===== src/rtl/inst_fetch_unit_if.sv =====
// Fetch unit bus bundle: instruction memory side and core side.
// master = fetch unit, slave = memory/core environment.
interface inst_fetch_unit_if;
  logic        imem_req;
  logic [31:0] imem_addr;
  logic        imem_ack;
  logic [31:0] imem_rdata;
  logic        redirect;
  logic [31:0] redirect_pc;
  logic        inst_valid;
  logic        inst_ready;
  logic [31:0] inst_out;
  logic [31:0] inst_pc;
  logic [31:0] pc_plus4;
  logic        inst_misaligned;

  modport master (
    output imem_req, imem_addr,
    input  imem_ack, imem_rdata,
    input  redirect, redirect_pc,
    output inst_valid,
    input  inst_ready,
    output inst_out, inst_pc, pc_plus4,
    output inst_misaligned
  );

  modport slave (
    input  imem_req, imem_addr,
    output imem_ack, imem_rdata,
    output redirect, redirect_pc,
    input  inst_valid,
    output inst_ready,
    input  inst_out, inst_pc, pc_plus4,
    input  inst_misaligned
  );
endinterface


===== src/rtl/inst_fetch_unit.sv =====
// Decoupled instruction fetch stage with prefetch FIFO and redirect flush.
// Optional IFU_ALIGN_CHECK_EN: misaligned redirect halts fetch, sets flag.
module inst_fetch_unit #(
  parameter int          DEPTH    = 4,
  parameter logic [31:0] RESET_PC = 32'h0000_0000
) (
  input logic clk,
  input logic rst,
  inst_fetch_unit_if.master bus
);

  localparam int PW = $clog2(DEPTH);
  localparam int CW = PW + 1;

`ifdef IFU_ALIGN_CHECK_EN
  typedef enum logic [1:0] {S_IDLE, S_WAIT, S_HALT} state_e;
`else
  typedef enum logic [1:0] {S_IDLE, S_WAIT} state_e;
`endif

  state_e        state_q, state_d;
  logic          req_q, req_d;
  logic [31:0]   addr_q, addr_d;
  logic [31:0]   fetch_pc_q, fetch_pc_d;
  logic          discard_q, discard_d;
  logic [CW-1:0] cnt_q, cnt_d;
  logic [PW-1:0] rd_q, rd_d;
  logic [PW-1:0] wr_q, wr_d;
  logic [31:0]   data_q [DEPTH];
  logic [31:0]   pcs_q  [DEPTH];

  logic        ack, push, pop, space, bad;
  logic [31:0] rpc;

`ifdef IFU_ALIGN_CHECK_EN
  logic mis_q, mis_d;
  assign rpc = bus.redirect_pc;
  assign bad = |bus.redirect_pc[1:0];
`else
  assign rpc = bus.redirect_pc & ~32'd3;
  assign bad = 1'b0;
`endif

  assign ack   = req_q & bus.imem_ack;
  assign push  = ack & ~discard_q & ~bus.redirect;
  assign pop   = (cnt_q != '0) & bus.inst_ready & ~bus.redirect;
  assign space = cnt_d < CW'(DEPTH);

  always_comb begin
    cnt_d = cnt_q;
    rd_d  = rd_q;
    wr_d  = wr_q;
    if (bus.redirect) begin
      cnt_d = '0;
      rd_d  = '0;
      wr_d  = '0;
    end else begin
      cnt_d = cnt_q + CW'(push) - CW'(pop);
      if (push) wr_d = wr_q + PW'(1);
      if (pop)  rd_d = rd_q + PW'(1);
    end
  end

  always_comb begin
    fetch_pc_d = fetch_pc_q;
    if (bus.redirect)  fetch_pc_d = rpc;
    else if (push)     fetch_pc_d = addr_q + 32'd4;
  end

  // a redirect with a request still in flight poisons its ack
  always_comb begin
    discard_d = discard_q;
    if (bus.redirect && req_q && !bus.imem_ack) discard_d = 1'b1;
    else if (ack)                                 discard_d = 1'b0;
  end

  always_comb begin
    state_d = state_q;
    req_d   = req_q;
    addr_d  = addr_q;
    unique case (state_q)
      S_IDLE: begin
        if (!bus.redirect && space) begin
          state_d = S_WAIT;
          req_d   = 1'b1;
          addr_d  = fetch_pc_q;
        end
      end
      S_WAIT: begin
        if (ack) begin
          if (space) begin
            addr_d = fetch_pc_d;
          end else begin
            state_d = S_IDLE;
            req_d   = 1'b0;
          end
        end
      end
`ifdef IFU_ALIGN_CHECK_EN
      S_HALT: begin
        if (ack) req_d = 1'b0;
        if (bus.redirect && !bad) begin
          if (req_q && !bus.imem_ack) begin
            state_d = S_WAIT;
          end else begin
            state_d = S_IDLE;
            req_d   = 1'b0;
          end
        end
      end
`endif
      default: state_d = S_IDLE;
    endcase
`ifdef IFU_ALIGN_CHECK_EN
    if (bus.redirect && bad) begin
      state_d = S_HALT;
      req_d   = req_q & ~bus.imem_ack;
    end
`endif
  end

  always_ff @(posedge clk) begin
    if (rst) begin
      state_q    <= S_IDLE;
      req_q      <= 1'b0;
      addr_q     <= RESET_PC;
      fetch_pc_q <= RESET_PC;
      discard_q  <= 1'b0;
      cnt_q      <= '0;
      rd_q       <= '0;
      wr_q       <= '0;
    end else begin
      state_q    <= state_d;
      req_q      <= req_d;
      addr_q     <= addr_d;
      fetch_pc_q <= fetch_pc_d;
      discard_q  <= discard_d;
      cnt_q      <= cnt_d;
      rd_q       <= rd_d;
      wr_q       <= wr_d;
    end
  end

  always_ff @(posedge clk) begin
    if (!rst && push) begin
      data_q[wr_q] <= bus.imem_rdata;
      pcs_q[wr_q]  <= addr_q;
    end
  end

`ifdef IFU_ALIGN_CHECK_EN
  assign mis_d = bus.redirect ? bad : mis_q;

  always_ff @(posedge clk) begin
    if (rst) mis_q <= 1'b0;
    else     mis_q <= mis_d;
  end

  assign bus.inst_misaligned = mis_q;
`else
  assign bus.inst_misaligned = 1'b0;
`endif

  assign bus.imem_req   = req_q;
  assign bus.imem_addr  = addr_q;
  assign bus.inst_valid = cnt_q != '0;
  assign bus.inst_out   = data_q[rd_q];
  assign bus.inst_pc    = pcs_q[rd_q];
  assign bus.pc_plus4   = pcs_q[rd_q] + 32'd4;

endmodule


===== src/flat_wrapper.sv =====
// flat-port wrapper written by rule: the top's interface ports become plain ports
module inst_fetch_unit_flat 
#(
  parameter int          DEPTH    = 4,
  parameter logic [31:0] RESET_PC = 32'h0000_0000
)
  (clk, rst, bus_imem_req, bus_imem_addr, bus_imem_ack, bus_imem_rdata, bus_redirect, bus_redirect_pc, bus_inst_valid, bus_inst_ready, bus_inst_out, bus_inst_pc, bus_pc_plus4, bus_inst_misaligned);
  inst_fetch_unit_if bus_i ();
  input logic clk;
  input logic rst;
  output wire logic [$bits(bus_i.imem_req)-1:0] bus_imem_req;
  output wire logic [$bits(bus_i.imem_addr)-1:0] bus_imem_addr;
  input wire logic [$bits(bus_i.imem_ack)-1:0] bus_imem_ack;
  input wire logic [$bits(bus_i.imem_rdata)-1:0] bus_imem_rdata;
  input wire logic [$bits(bus_i.redirect)-1:0] bus_redirect;
  input wire logic [$bits(bus_i.redirect_pc)-1:0] bus_redirect_pc;
  output wire logic [$bits(bus_i.inst_valid)-1:0] bus_inst_valid;
  input wire logic [$bits(bus_i.inst_ready)-1:0] bus_inst_ready;
  output wire logic [$bits(bus_i.inst_out)-1:0] bus_inst_out;
  output wire logic [$bits(bus_i.inst_pc)-1:0] bus_inst_pc;
  output wire logic [$bits(bus_i.pc_plus4)-1:0] bus_pc_plus4;
  output wire logic [$bits(bus_i.inst_misaligned)-1:0] bus_inst_misaligned;
  assign bus_imem_req = bus_i.imem_req;
  assign bus_imem_addr = bus_i.imem_addr;
  assign bus_i.imem_ack = bus_imem_ack;
  assign bus_i.imem_rdata = bus_imem_rdata;
  assign bus_i.redirect = bus_redirect;
  assign bus_i.redirect_pc = bus_redirect_pc;
  assign bus_inst_valid = bus_i.inst_valid;
  assign bus_i.inst_ready = bus_inst_ready;
  assign bus_inst_out = bus_i.inst_out;
  assign bus_inst_pc = bus_i.inst_pc;
  assign bus_pc_plus4 = bus_i.pc_plus4;
  assign bus_inst_misaligned = bus_i.inst_misaligned;
  inst_fetch_unit #(.DEPTH(DEPTH), .RESET_PC(RESET_PC)) u_core (.clk(clk), .rst(rst), .bus(bus_i));
endmodule

===== config.mk =====
export PLATFORM = ihp-sg13g2
export DESIGN_NAME = inst_fetch_unit_flat
export DESIGN_NICKNAME = d
export VERILOG_FILES = /design/src/rtl/inst_fetch_unit_if.sv /design/src/rtl/inst_fetch_unit.sv /design/src/flat_wrapper.sv
export SDC_FILE = /design/constraint.sdc
export NUM_CORES = 1
export LEC_CHECK = 0
export BUFFER_PORTS_ARGS = -buffer_cell sg13g2_buf_2
export CELL_PAD_IN_SITES_DETAIL_PLACEMENT = 1
export CELL_PAD_IN_SITES_GLOBAL_PLACEMENT = 1
export CORE_MARGIN = 20
export CORE_UTILIZATION = 53
export CTS_CLUSTER_SIZE = 8
export DETAILED_ROUTE_END_ITERATION = 16
export GPL_ROUTABILITY_DRIVEN = 0
export PLACE_DENSITY = 0.86
export SLEW_MARGIN = 10
export SYNTH_ARGS = -nofsm -noshare
export SYNTH_HDL_FRONTEND = slang
export SYNTH_SLANG_ARGS = --single-unit
export TNS_END_PERCENT = 20

===== constraint.sdc =====
create_clock -name clk -period 4.8 [get_ports clk]
set_clock_uncertainty 0.15 [all_clocks]
set_input_delay 0.96 -clock clk [delete_from_list [all_inputs] [get_ports clk]]
set_output_delay 0.96 -clock clk [all_outputs]
set_load 0.01 [all_outputs]

; Yosys cells after proc, flatten, opt, wreduce, memory -nomap -nowiden
; Memory sizes are Yosys's and may differ from the RTL's. A register that Yosys moved wholly into a read port is not among the register bits.
; Index checks and enable logic that the tools add are counted.
[op_classes]
bitwise = 7
n_addsub = 6
n_mux = 23
n_lt_le_gt_ge = 1
n_eq_ne = 5
n_reduce_logical = 15
[op_table]
columns = operator, n
row1 = $mux W32, 5
row2 = $add A32 B3 Y32 const B, 2
row3 = $pmux W32 S2, 1
row4 = $mux W2, 7
row5 = $reduce_and A4 Y1, 2
row6 = $mux W1, 7
row7 = $ne A2 B1 Y1 const B, 3
row8 = $and A1 B1 Y1, 5
row9 = $add A2 B1 Y2 const B, 2
row10 = $logic_and A1 B1 Y1, 4
row11 = $pmux W2 S2, 1
row12 = $reduce_bool A2 Y1, 2
row13 = $add A3 B1 Y3, 1
row14 = $logic_not A1 Y1, 3
row15 = $lt A3 B3 Y1 const B, 1
row16 = $mux W3, 1
row17 = $reduce_and A3 Y1, 1
row18 = $reduce_bool A3 Y1, 1
row19 = $sub A3 B1 Y3, 1
row20 = $eq A2 B1 Y1 const B, 1
row21 = $logic_not A2 Y1, 1
row22 = $ne A2 B2 Y1 const B, 1
row23 = $not A1 Y1, 2
row24 = $pmux W1 S2, 1
row25 = $reduce_or A2 Y1, 1
[word_totals]
mem_bits_rw = 256
word_cells = 67
ff_bits = 75
memories = 2
[memory_table]
columns = name, depth, width, rd, rd_clocked_by_memory_dff, wr, line_no
row1 = u_core.data_q, 4, 32, 1, 1, 1, inst_fetch_unit.sv:29  ; logic [31:0] data_q [DEPTH];
row2 = u_core.pcs_q, 4, 32, 1, 1, 1, inst_fetch_unit.sv:30  ; logic [31:0] pcs_q [DEPTH];

; Depth between registers and ports, before layout
; Gate-level depths: netlist of run 1.
[depth]
depth_word = 10
depth_mapped = 11
mapped_depth_nobuf = 7

; Worst setup path after synthesis of run 1
; OpenSTA, ideal clock, no wires.
[synth_path]
path_kind = reg-to-output
from = register (tool-made name)
to = output bus_pc_plus4[31]
n_path_buf = 4
t_arrival_ns = 1.662
path_stages_with_launch = 12
setup_slack_ns = 2.028
required_ns = 3.690
cell_sequence = dfrbpq_1 -> buf_16 -> buf_16 -> mux4_1 -> and4_1 -> and3_2 -> and4_1 -> buf_8 -> and3_2 -> buf_8 -> nand4_1 -> xnor2_1
[synth_rtl]
columns = item, line_no
row1 = end: declaration, flat_wrapper.sv:21  ; output wire logic [$bits(bus_i.pc_plus4)-1:0] bus_pc_plus4;

==> reports/summary.json, run 1 <==
{
  "routing": {
    "top_layer_used": "Metal5",
    "metal4RoutedLength_um": 1460,
    "first_iter_violations": 502,
    "wl_metal2_um": 33800,
    "final_antenna_net_count": 0,
    "finalWirelength_um": 61400,
    "wl_metal3_um": 26000,
    "drcViolationCount": 0,
    "vias": 11100,
    "drtPass1Iterations": 5,
    "vias_per_inst": 5.98,
    "routedWlPerCell_um": 33.0
  },
  "die": {
    "dieWidth_um": 275,
    "tap-cell-count": 0,
    "floorplan.rows": 61,
    "design.portCount": 200,
    "die_area_um2": 75600,
    "die_height_um": 275,
    "starting_density": 0.540,
    "design.core.area_um2": 54100
  },
  "layout": {
    "layout-area-overhead-vs-synth_pct": 22.4,
    "antenna_cells": 0,
    "design.final.nets": 1925,
    "post_route_cells_drive_above_1_share": 0.143,
    "stdcell_area_um2": 35800,
    "postLayoutCoreUtil": 0.661
  },
  "grt": {
    "globalRouteOverflowTotal": 0,
    "antenna_violations_before_repair": 0,
    "maximum_number_of_pins_on_one_net_before_global_route_repair": 9,
    "grt_pass1_wl_um": 92600,
    "first_global_vias": 12200,
    "total_routing_usage_gr": 0.104
  },
  "clock_tree": {
    "cts_inserted_buffers": 51,
    "worstSkewPairLatency_ns": 0.32,
    "cts.clk_slew.worst_paths_ns": 0.02,
    "ctsHtreeMaxLevel": 3,
    "clock_tree.root_cell": "buf_8",
    "cts_num_sinks": 331,
    "postCtsSetupBuffers": 0,
    "cts_buffer_depth": 3,
    "cts-hold-fix-buffers": 0,
    "post_cts_resize_count": 0,
    "clock_tree_from_tritoncts": "built"
  },
  "sta": {
    "count_of_final_hold_check_violations": 0,
    "relSlewSlack": 0.600,
    "totalNegativeSetupSlack_ns": 0,
    "maxSlewViolCount": 0,
    "rsz0062_at_grt": "no",
    "drv_fanout": 0,
    "setup_viol_count_final": 0,
    "max_clock_freq_ghz": 0.256,
    "timing.final.crit_period_ns": 3.90,
    "worst_margin_slew_ns": 1.00,
    "finalCritPeriodShare": 0.813,
    "setup_slack_ns": 0.897
  },
  "power_and_ir_drop": {
    "power.density_nw_per_um2": 196,
    "vdd_ir_drop_max_mv": 3.04,
    "power.static_leakage_nw": 1190
  },
  "placed_design": {
    "io_buffers": 196,
    "dp_hpwl_um": 46500,
    "placed_area_um2": 33400,
    "preCtsSetupSlack_ns": 1.02
  },
  "worst_setup_path": {
    "crit_path_start_kind": "register",
    "crit_path_cell_trace": "buf_2 > buf_2 > mux4_1 > and4_1 > and2_1 > and4_1 > and3_2 > nand4_1 > xnor2_1 > buf_2",
    "timing.critical_path.slowest_cell_delay_ns": 0.38,
    "cp_max_fo": 8,
    "crit_required_ns": 3.69,
    "path_common_cell": "buf_2",
    "critical-path-slowest-cell": "dfrbpq_1",
    "buffers_and_inverters_on_the_worst_path": 3,
    "setup.worst_path.class": "reg2out",
    "worst_ep_arrival_time_ns": 2.79,
    "path_delay_family": "simple AND/OR/NAND/NOR gates",
    "setup.worst_path.end_class": "output port"
  },
  "outcome": {
    "outcome": "complete, no violations"
  },
  "logic_synthesis": {
    "ys_warn_count": 1,
    "synth_sequential_area_ratio": 0.555,
    "synth.distinct_cells": 34,
    "synth.avg_cell_area_um2": 23.1,
    "ys_seq_elements": 331,
    "synth.cell_area_um2": 29200,
    "synthCells": 1267
  },
  "hold_path": {
    "hold_path_class": "reg2reg"
  },
  "run": {
    "max_cap_violations": 0
  }
}
[state kept, by name, summed over array words and instances (netlist names), named ones only]
signal	cells
u_core.bus.imem_addr	32
u_core.cnt_q	3
u_core.data_q	128
u_core.discard_q	1
u_core.fetch_pc_q	32
u_core.pcs_q	128
u_core.rd_q	2
u_core.state_q	1
u_core.wr_q	2
[cells by family (layout without fill, tap and decap cells)]
logic type,Yosys count,in the layout,synth area share
compound gates,137,137,0.0470
xor+xnor,62,62,0.0308
buf+inv,147,411,0.0408
flops,331,331,0.555
mux,327,327,0.247
other cells,2,332,0.000496
simple gates,261,261,0.0797
[routing by layer]
layer   vias to the layer above  GRT usage
Metal1                     5717          -
Metal2                     5179      0.266
Metal3                      223      0.159
Metal4                        4    0.00198
Metal5                        -          0
[cell usage in the layout, fill, tap and decap left out, drive strengths merged, types with 3 or more instances in the layout]
master,synthesis,final
buf,122,386
dfrbpq,331,331
tiehi,1,331
mux2,263,263
nand2,77,77
mux4,64,64
nor2,53,53
o21ai,49,49
a21oi,46,46
xnor2,41,41
and2,27,27
inv,25,25
nand3,22,22
xor2,21,21
a22oi,21,21
and4,17,17
nor3,13,13
and3,12,12
nand4,11,11
a21o,11,11
a221oi,10,10
nor4,10,10
or2,5,5
nor2b,5,5
nand2b,3,3
[final cells by class]
class | count | area (µm²)
Multi-Input combinational cell | 787 | 11800
Fill cell | 3095 | 18300
Sequential cell | 331 | 16200
Clock buffer | 58 | 2430
Timing Repair Buffer | 328 | 2780
Tie cell | 332 | 2410
Inverter | 25 | 136
[cell usage after synthesis]
cell type / number / area, µm²
xor2_1: 21 / 305
nand2_1: 77 / 559
nor4_1: 10 / 109
nor2b_1: 5 / 45.4
buf_4: 1 / 14.5
a21o_1: 11 / 140
nand3b_1: 2 / 25.4
nor3_1: 13 / 118
and4_1: 17 / 247
and2_1: 27 / 245
nand3_1: 22 / 200
a221oi_1: 10 / 145
nand2b_1: 3 / 27.2
a21oi_1: 46 / 417
buf_16: 2 / 90.7
a22oi_1: 21 / 228
nand4_1: 11 / 120
tielo: 1 / 7.26
and3_2: 2 / 25.4
mux4_1: 64 / 2440
dfrbpq_1: 331 / 16200
inv_1: 25 / 136
xnor2_1: 41 / 595
buf_8: 4 / 94.3
buf_1: 102 / 740
mux2_1: 263 / 4770
tiehi: 1 / 7.26
or2_1: 5 / 45.4
o21ai_1: 49 / 445
nor2_1: 53 / 385
and3_1: 10 / 127
or3_1: 2 / 25.4
or4_1: 2 / 29.0
buf_2: 13 / 118
[worst min-delay path, cell delays in order, from the launching register on]
cell and delay [ns]:
dfrbpq_1 0.17, nand2_1 0.04, a21oi_1 0.05
[power breakdown]
| part | internal, mW | switching (mW) |
|---|---|---|
| clock network | 1.61 | 0.836 |
| registers | 3.94 | 0.0626 |
| logic | 0.282 | 0.286 |
[per-stage QoR]
step                power (mW)  std cells  hold slack (ns)
floorplan                 4.35       1597            0.128
global placement          4.58       1803            0.138
detailed placement        4.59       1803            0.146
CTS                       7.03       1861            0.151
global route              7.18       1861            0.172
finish                    7.02       1861            0.152
[path summary, 6_finish.rpt]
path / startpoint / endpoint / slack, ns / depth (start not counted)
worst max-delay path: register / bus_pc_plus4[31] / 0.90 / 10
worst min-delay path: u_core.fetch_pc_q[0]$_SDFF_PP0_ / u_core.fetch_pc_q[0]$_SDFF_PP0_ / 0.15 / 2
worst max register to register: u_core.state_q[0]$_SDFFE_PP0P_ / u_core.data_q[3][5]$_DFFE_PP_ / 1.98 / 8
worst min register to register: u_core.fetch_pc_q[0]$_SDFF_PP0_ / u_core.fetch_pc_q[0]$_SDFF_PP0_ / 0.15 / 2
(Power assumes the default switching activity.)
==> inputs of run 2 (changes only) <==
- CORE_UTILIZATION: 53 -> 49
- PLACE_DENSITY: 0.86 -> 0.8
- clock period: 4.8 -> 4 ns (I/O delays scaled with it)
==> reports/summary.json, run 2 (synthesis results as in run 1) <==
{
  "worst_setup_path": {
    "crit_path_start_kind": "register",
    "worst_ep_arrival_time_ns": 2.63,
    "reg_to_reg_endpoint": "u_core.data_q[2][3]$_DFFE_PP_",
    "critPathCapture": "bus_pc_plus4[31]",
    "regToRegSetupSlack_ns": 1.43,
    "setup.worst_path.class": "reg2out",
    "setup.worst_path.end_class": "output port",
    "regToRegStartpoint": "u_core.state_q[0]$_SDFFE_PP0P_",
    "reg2reg_depth": 6,
    "cp_max_fo": 7,
    "crit_required_ns": 3.05
  },
  "power_and_ir_drop": {
    "power.static_leakage_nw": 1450,
    "sequentialPowerShare": 0.572,
    "vdd_ir_drop_max_mv": 2.74,
    "share_clk_of_total_power": 0.348,
    "switching_share": 0.167,
    "power.density_nw_per_um2": 235,
    "cellInternalPower_mw": 7.00,
    "power.share.combinational": 0.080,
    "power.switching_mw": 1.40
  },
  "sta": {
    "totalNegativeSetupSlack_ns": 0,
    "rsz0062_at_grt": "no",
    "drv_fanout": 0,
    "setup_viol_count_final": 0,
    "count_of_final_hold_check_violations": 0,
    "finalCritPeriodShare": 0.896,
    "worst_margin_slew_ns": 0.856,
    "relSlewSlack": 0.659,
    "maxSlewViolCount": 0,
    "max_clock_freq_ghz": 0.279,
    "timing.final.crit_period_ns": 3.58
  },
  "routing": {
    "drcViolationCount": 0,
    "drtPass1Iterations": 4,
    "vias": 11000,
    "final_antenna_net_count": 0,
    "finalWirelength_um": 60700,
    "first_iter_violations": 510,
    "routedWlPerCell_um": 32.5,
    "vias_per_inst": 5.89
  },
  "die": {
    "floorplan.rows": 63,
    "tap-cell-count": 0,
    "starting_density": 0.504,
    "dieWidth_um": 284,
    "design.core.area_um2": 58100,
    "design.portCount": 200,
    "die_height_um": 284,
    "die_area_um2": 80800
  },
  "layout": {
    "design.final.nets": 1933,
    "post_route_cells_drive_above_1_share": 0.140,
    "antenna_cells": 0,
    "top_regs": "u_core.data_q: 128 flops, u_core.pcs_q: 128 flops",
    "most-common-layout-cells": "dfrbpq_1, tiehi, mux2_1",
    "footprint_of_the_multi_input_gates_um2": 11800,
    "postLayoutCoreUtil": 0.617,
    "final-seq-area_um2": 16200,
    "layout-area-overhead-vs-synth_pct": 22.6,
    "final.fill_count": 3376
  },
  "grt": {
    "grt_pass1_wl_um": 91800,
    "maximum_number_of_pins_on_one_net_before_global_route_repair": 9,
    "first_global_vias": 12200,
    "antenna_violations_before_repair": 0,
    "globalRouteOverflowTotal": 0,
    "total_routing_usage_gr": 0.0968
  },
  "clock_tree": {
    "post_cts_resize_count": 0,
    "clock_tree_from_tritoncts": "built",
    "cts_inserted_buffers": 51,
    "clock_tree.root_cell": "buf_8",
    "cts_buffer_depth": 3,
    "postCtsSetupBuffers": 0,
    "ctsHtreeMaxLevel": 3,
    "cts_num_sinks": 331,
    "cts.clk_slew.worst_paths_ns": 0.03,
    "worstSkewPairLatency_ns": 0.32,
    "cts-hold-fix-buffers": 0
  },
  "hold_path": {
    "timing.hold.worst.start": "u_core.fetch_pc_q[1]$_SDFF_PP0_",
    "hold_path_class": "reg2reg"
  },
  "outcome": {
    "outcome": "complete, no violations"
  },
  "placed_design": {
    "io_buffers": 196,
    "dp_hpwl_um": 46600
  },
  "run": {
    "max_cap_violations": 0
  }
}
==> run 2: cell types whose count changed in the layout (fill, tap and decap cells not counted) <==
| cell | before | now |
|---|---|---|
| buf_1 | 121 | 135 |
| buf_2 | 205 | 199 |
==> run 2: worst max-delay path: stages (launching register included) <==
cell and delay, ns:
dfrbpq_1 0.40, buf_1 0.33, mux4_1 0.30, and4_1 0.18, and3_2 0.21, and4_1 0.31, and3_2 0.22, nand4_1 0.14
xnor2_1 0.12, buf_2 0.09
==> run 2: worst min-delay path by stage <==
stage / slack [ns] / cells past startpoint / end
6_report: 0.15 / 2 / u_core.fetch_pc_q[1]$_SDFF_PP0_
5_1_grt: 0.17 / 1 / u_core.pcs_q[2][20]$_DFFE_PP_
4_1_cts: 0.15 / 2 / u_core.fetch_pc_q[1]$_SDFF_PP0_
3_5_place_dp: 0.15 / 2 / u_core.fetch_pc_q[1]$_SDFF_PP0_
3_3_place_gp: 0.14 / 2 / u_core.fetch_pc_q[0]$_SDFF_PP0_
2_1_floorplan: 0.13 / 2 / u_core.fetch_pc_q[0]$_SDFF_PP0_
==> run 2: cell type report <==
type | instances | share of cell area
clock buffer | 58 | 0.0679
inverter | 25 | 0.00380
multi-input combinational | 787 | 0.330
sequential | 331 | 0.452
tie | 332 | 0.0672
timing repair buffer | 336 | 0.0788
==> run 2: per-layer routing <==
| layer | vias to the layer above | part of all wire | global-route usage | wire [µm] |
|---|---|---|---|---|
| Metal1 | 5736 | - | - | - |
| Metal2 | 5109 | 0.55 | 0.246 | 33200 |
| Metal3 | 159 | 0.42 | 0.149 | 25700 |
| Metal4 | 0 | 0.028 | 0.00213 | 1690 |
| Metal5 | - | 0 | 0 | 0 |
==> run 2: stage by stage <==
step                      power, mW  hold WS [ns]  instances  cell area, µm²  setup slack, ns
after detailed placement       5.52         0.145       1811           33400            0.668
after CTS                      8.44         0.153       1869           35800            0.323
after global placement         5.50         0.139       1811           33400            0.696
after floorplan                5.23         0.128       1597           31600             1.39
final                          8.40         0.153       1869           35800            0.417
after global routing           8.62         0.173       1869           35800            0.212
==> run 2: power groups by stage <==
stage                     sequential, mW  clock (mW)  combinational (mW)
after detailed placement            4.84           0               0.676
after CTS                           4.80        2.95               0.683
after global placement              4.83           0               0.663
after floorplan                     4.81           0               0.418
after global routing                4.82        3.06               0.744
final                               4.80        2.92               0.676
==> inputs of run 3 (changes only) <==
- RECOVER_POWER: not set -> 50
- REMOVE_ABC_BUFFERS: not set -> 1
==> reports/summary.json, run 3 (synthesis results as in run 1) <==
{
  "routing": {
    "vias_per_inst": 5.86,
    "wl_metal2_um": 33500,
    "drcViolationCount": 0,
    "wl_metal3_um": 26500,
    "drtPass1Iterations": 4,
    "first_iter_violations": 448,
    "routedWlPerCell_um": 32.5,
    "finalWirelength_um": 60800,
    "metal4RoutedLength_um": 791,
    "final_antenna_net_count": 0,
    "vias": 11000
  },
  "layout": {
    "final.fill_count": 3403,
    "design.final.nets": 1933,
    "postLayoutCoreUtil": 0.616,
    "most-common-layout-cells": "dfrbpq_1, tiehi, mux2_1",
    "top_regs": "u_core.data_q: 128 flops, u_core.pcs_q: 128 flops",
    "antenna_cells": 0,
    "layout-area-overhead-vs-synth_pct": 22.2,
    "final-seq-area_um2": 16200,
    "post_route_cells_drive_above_1_share": 0.118,
    "footprint_of_the_multi_input_gates_um2": 11800
  },
  "worst_setup_path": {
    "crit_path_start_kind": "register",
    "timing.critical_path.slowest_cell_delay_ns": 0.40,
    "buffers_and_inverters_on_the_worst_path": 2,
    "crit_path_cell_trace": "buf_2 > mux4_1 > and4_1 > and2_1 > and4_1 > and3_2 > nand4_1 > xnor2_1 > buf_2",
    "setup.worst_path.class": "reg2out",
    "regToRegStartpoint": "u_core.discard_q$_SDFFE_PP0P_",
    "setup.worst_path.end_class": "output port",
    "worst_ep_arrival_time_ns": 2.64,
    "path_delay_family": "simple AND/OR/NAND/NOR gates",
    "cp_max_fo": 8,
    "critical-path-slowest-cell": "dfrbpq_1",
    "crit_required_ns": 3.05
  },
  "sta": {
    "timing.final.crit_period_ns": 3.59,
    "setup_slack_ns": 0.410,
    "whs_ns": 0.152,
    "max_clock_freq_ghz": 0.279,
    "relSlewSlack": 0.788,
    "worst_margin_slew_ns": 0.532,
    "maxSlewViolCount": 0,
    "count_of_final_hold_check_violations": 0,
    "totalNegativeSetupSlack_ns": 0,
    "setup_viol_count_final": 0,
    "finalCritPeriodShare": 0.898,
    "rsz0062_at_grt": "no",
    "drv_fanout": 0
  },
  "clock_tree": {
    "cts_inserted_buffers": 51,
    "clock_tree.root_cell": "buf_8",
    "clock_tree_from_tritoncts": "built",
    "cts.clk_slew.worst_paths_ns": 0.03,
    "cts_buffer_depth": 3,
    "cts_num_sinks": 331,
    "ctsHtreeMaxLevel": 3,
    "post_cts_resize_count": 0,
    "cts-hold-fix-buffers": 0,
    "postCtsSetupBuffers": 0,
    "worstSkewPairLatency_ns": 0.33
  },
  "run": {
    "max_cap_violations": 0
  },
  "die": {
    "design.core.area_um2": 58100,
    "dieWidth_um": 284,
    "die_height_um": 284,
    "starting_density": 0.504,
    "tap-cell-count": 0,
    "design.portCount": 200,
    "floorplan.rows": 63,
    "die_area_um2": 80800
  },
  "grt": {
    "total_routing_usage_gr": 0.0980,
    "grt_pass1_wl_um": 92600,
    "antenna_violations_before_repair": 0,
    "first_global_vias": 12300,
    "maximum_number_of_pins_on_one_net_before_global_route_repair": 9,
    "globalRouteOverflowTotal": 0
  },
  "power_and_ir_drop": {
    "power.static_leakage_nw": 1450,
    "vdd_ir_drop_max_mv": 2.61,
    "power.density_nw_per_um2": 235
  },
  "hold_path": {
    "hold_path_class": "reg2reg",
    "timing.hold.worst.start": "u_core.fetch_pc_q[1]$_SDFF_PP0_"
  },
  "placed_design": {
    "io_buffers": 196,
    "preCtsSetupSlack_ns": 0.665,
    "dp_hpwl_um": 46700
  },
  "outcome": {
    "outcome": "complete, no violations"
  }
}
-- run 3: cell types whose count changed in the layout (fill, tap and decap cells not counted) --
cell and delta:
buf_4 -1, buf_8 -1, buf_2 -39, buf_1 +41
-- run 3: metal layers --
layer	vias up	part of all wire	track usage
Metal1	5738	-	-
Metal2	5101	0.55	0.244
Metal3	118	0.44	0.156
Metal4	0	0.013	0.00128
Metal5	-	0	0
-- run 3: final timing paths --
| path | to | slack (ns) | depth (start not counted) |
|---|---|---|---|
| min | u_core.fetch_pc_q[1]$_SDFF_PP0_ | 0.15 | 2 |
| max | bus_pc_plus4[31] | 0.41 | 9 |
| min reg2reg | u_core.fetch_pc_q[1]$_SDFF_PP0_ | 0.15 | 2 |
| max reg2reg | u_core.pcs_q[2][13]$_DFFE_PP_ | 1.68 | 7 |
-- run 3: where the power goes --
part           internal (mW)  switching (mW)  total (mW)
logic                  0.333           0.343       0.676
registers               4.73          0.0710        4.80
clock network           1.93           0.987        2.92
total                   6.99            1.40        8.40
-- run 3: cell type report --
cell class	count	share of cell area
multi-input combinational	787	0.331
inverter	25	0.00381
timing repair buffer	336	0.0763
sequential	331	0.454
tie	332	0.0674
clock buffer	58	0.0681
-- run 3: tightest hold or removal path: cells and delay by family, from the launching register on --
kind               cells  cell delay, ns
and+or+nand+nor        1            0.04
AOI/OAI and AO/OA      1            0.05
DFF                    1            0.17
-- run 3: metrics by stage --
stage                     cell area (µm²)  total power [mW]  cells
after global placement              33400              5.50   1811
after global routing                35700              8.62   1869
after CTS                           35800              8.44   1869
final                               35700              8.40   1869
after detailed placement            33400              5.52   1811
after floorplan                     30600              5.22   1475
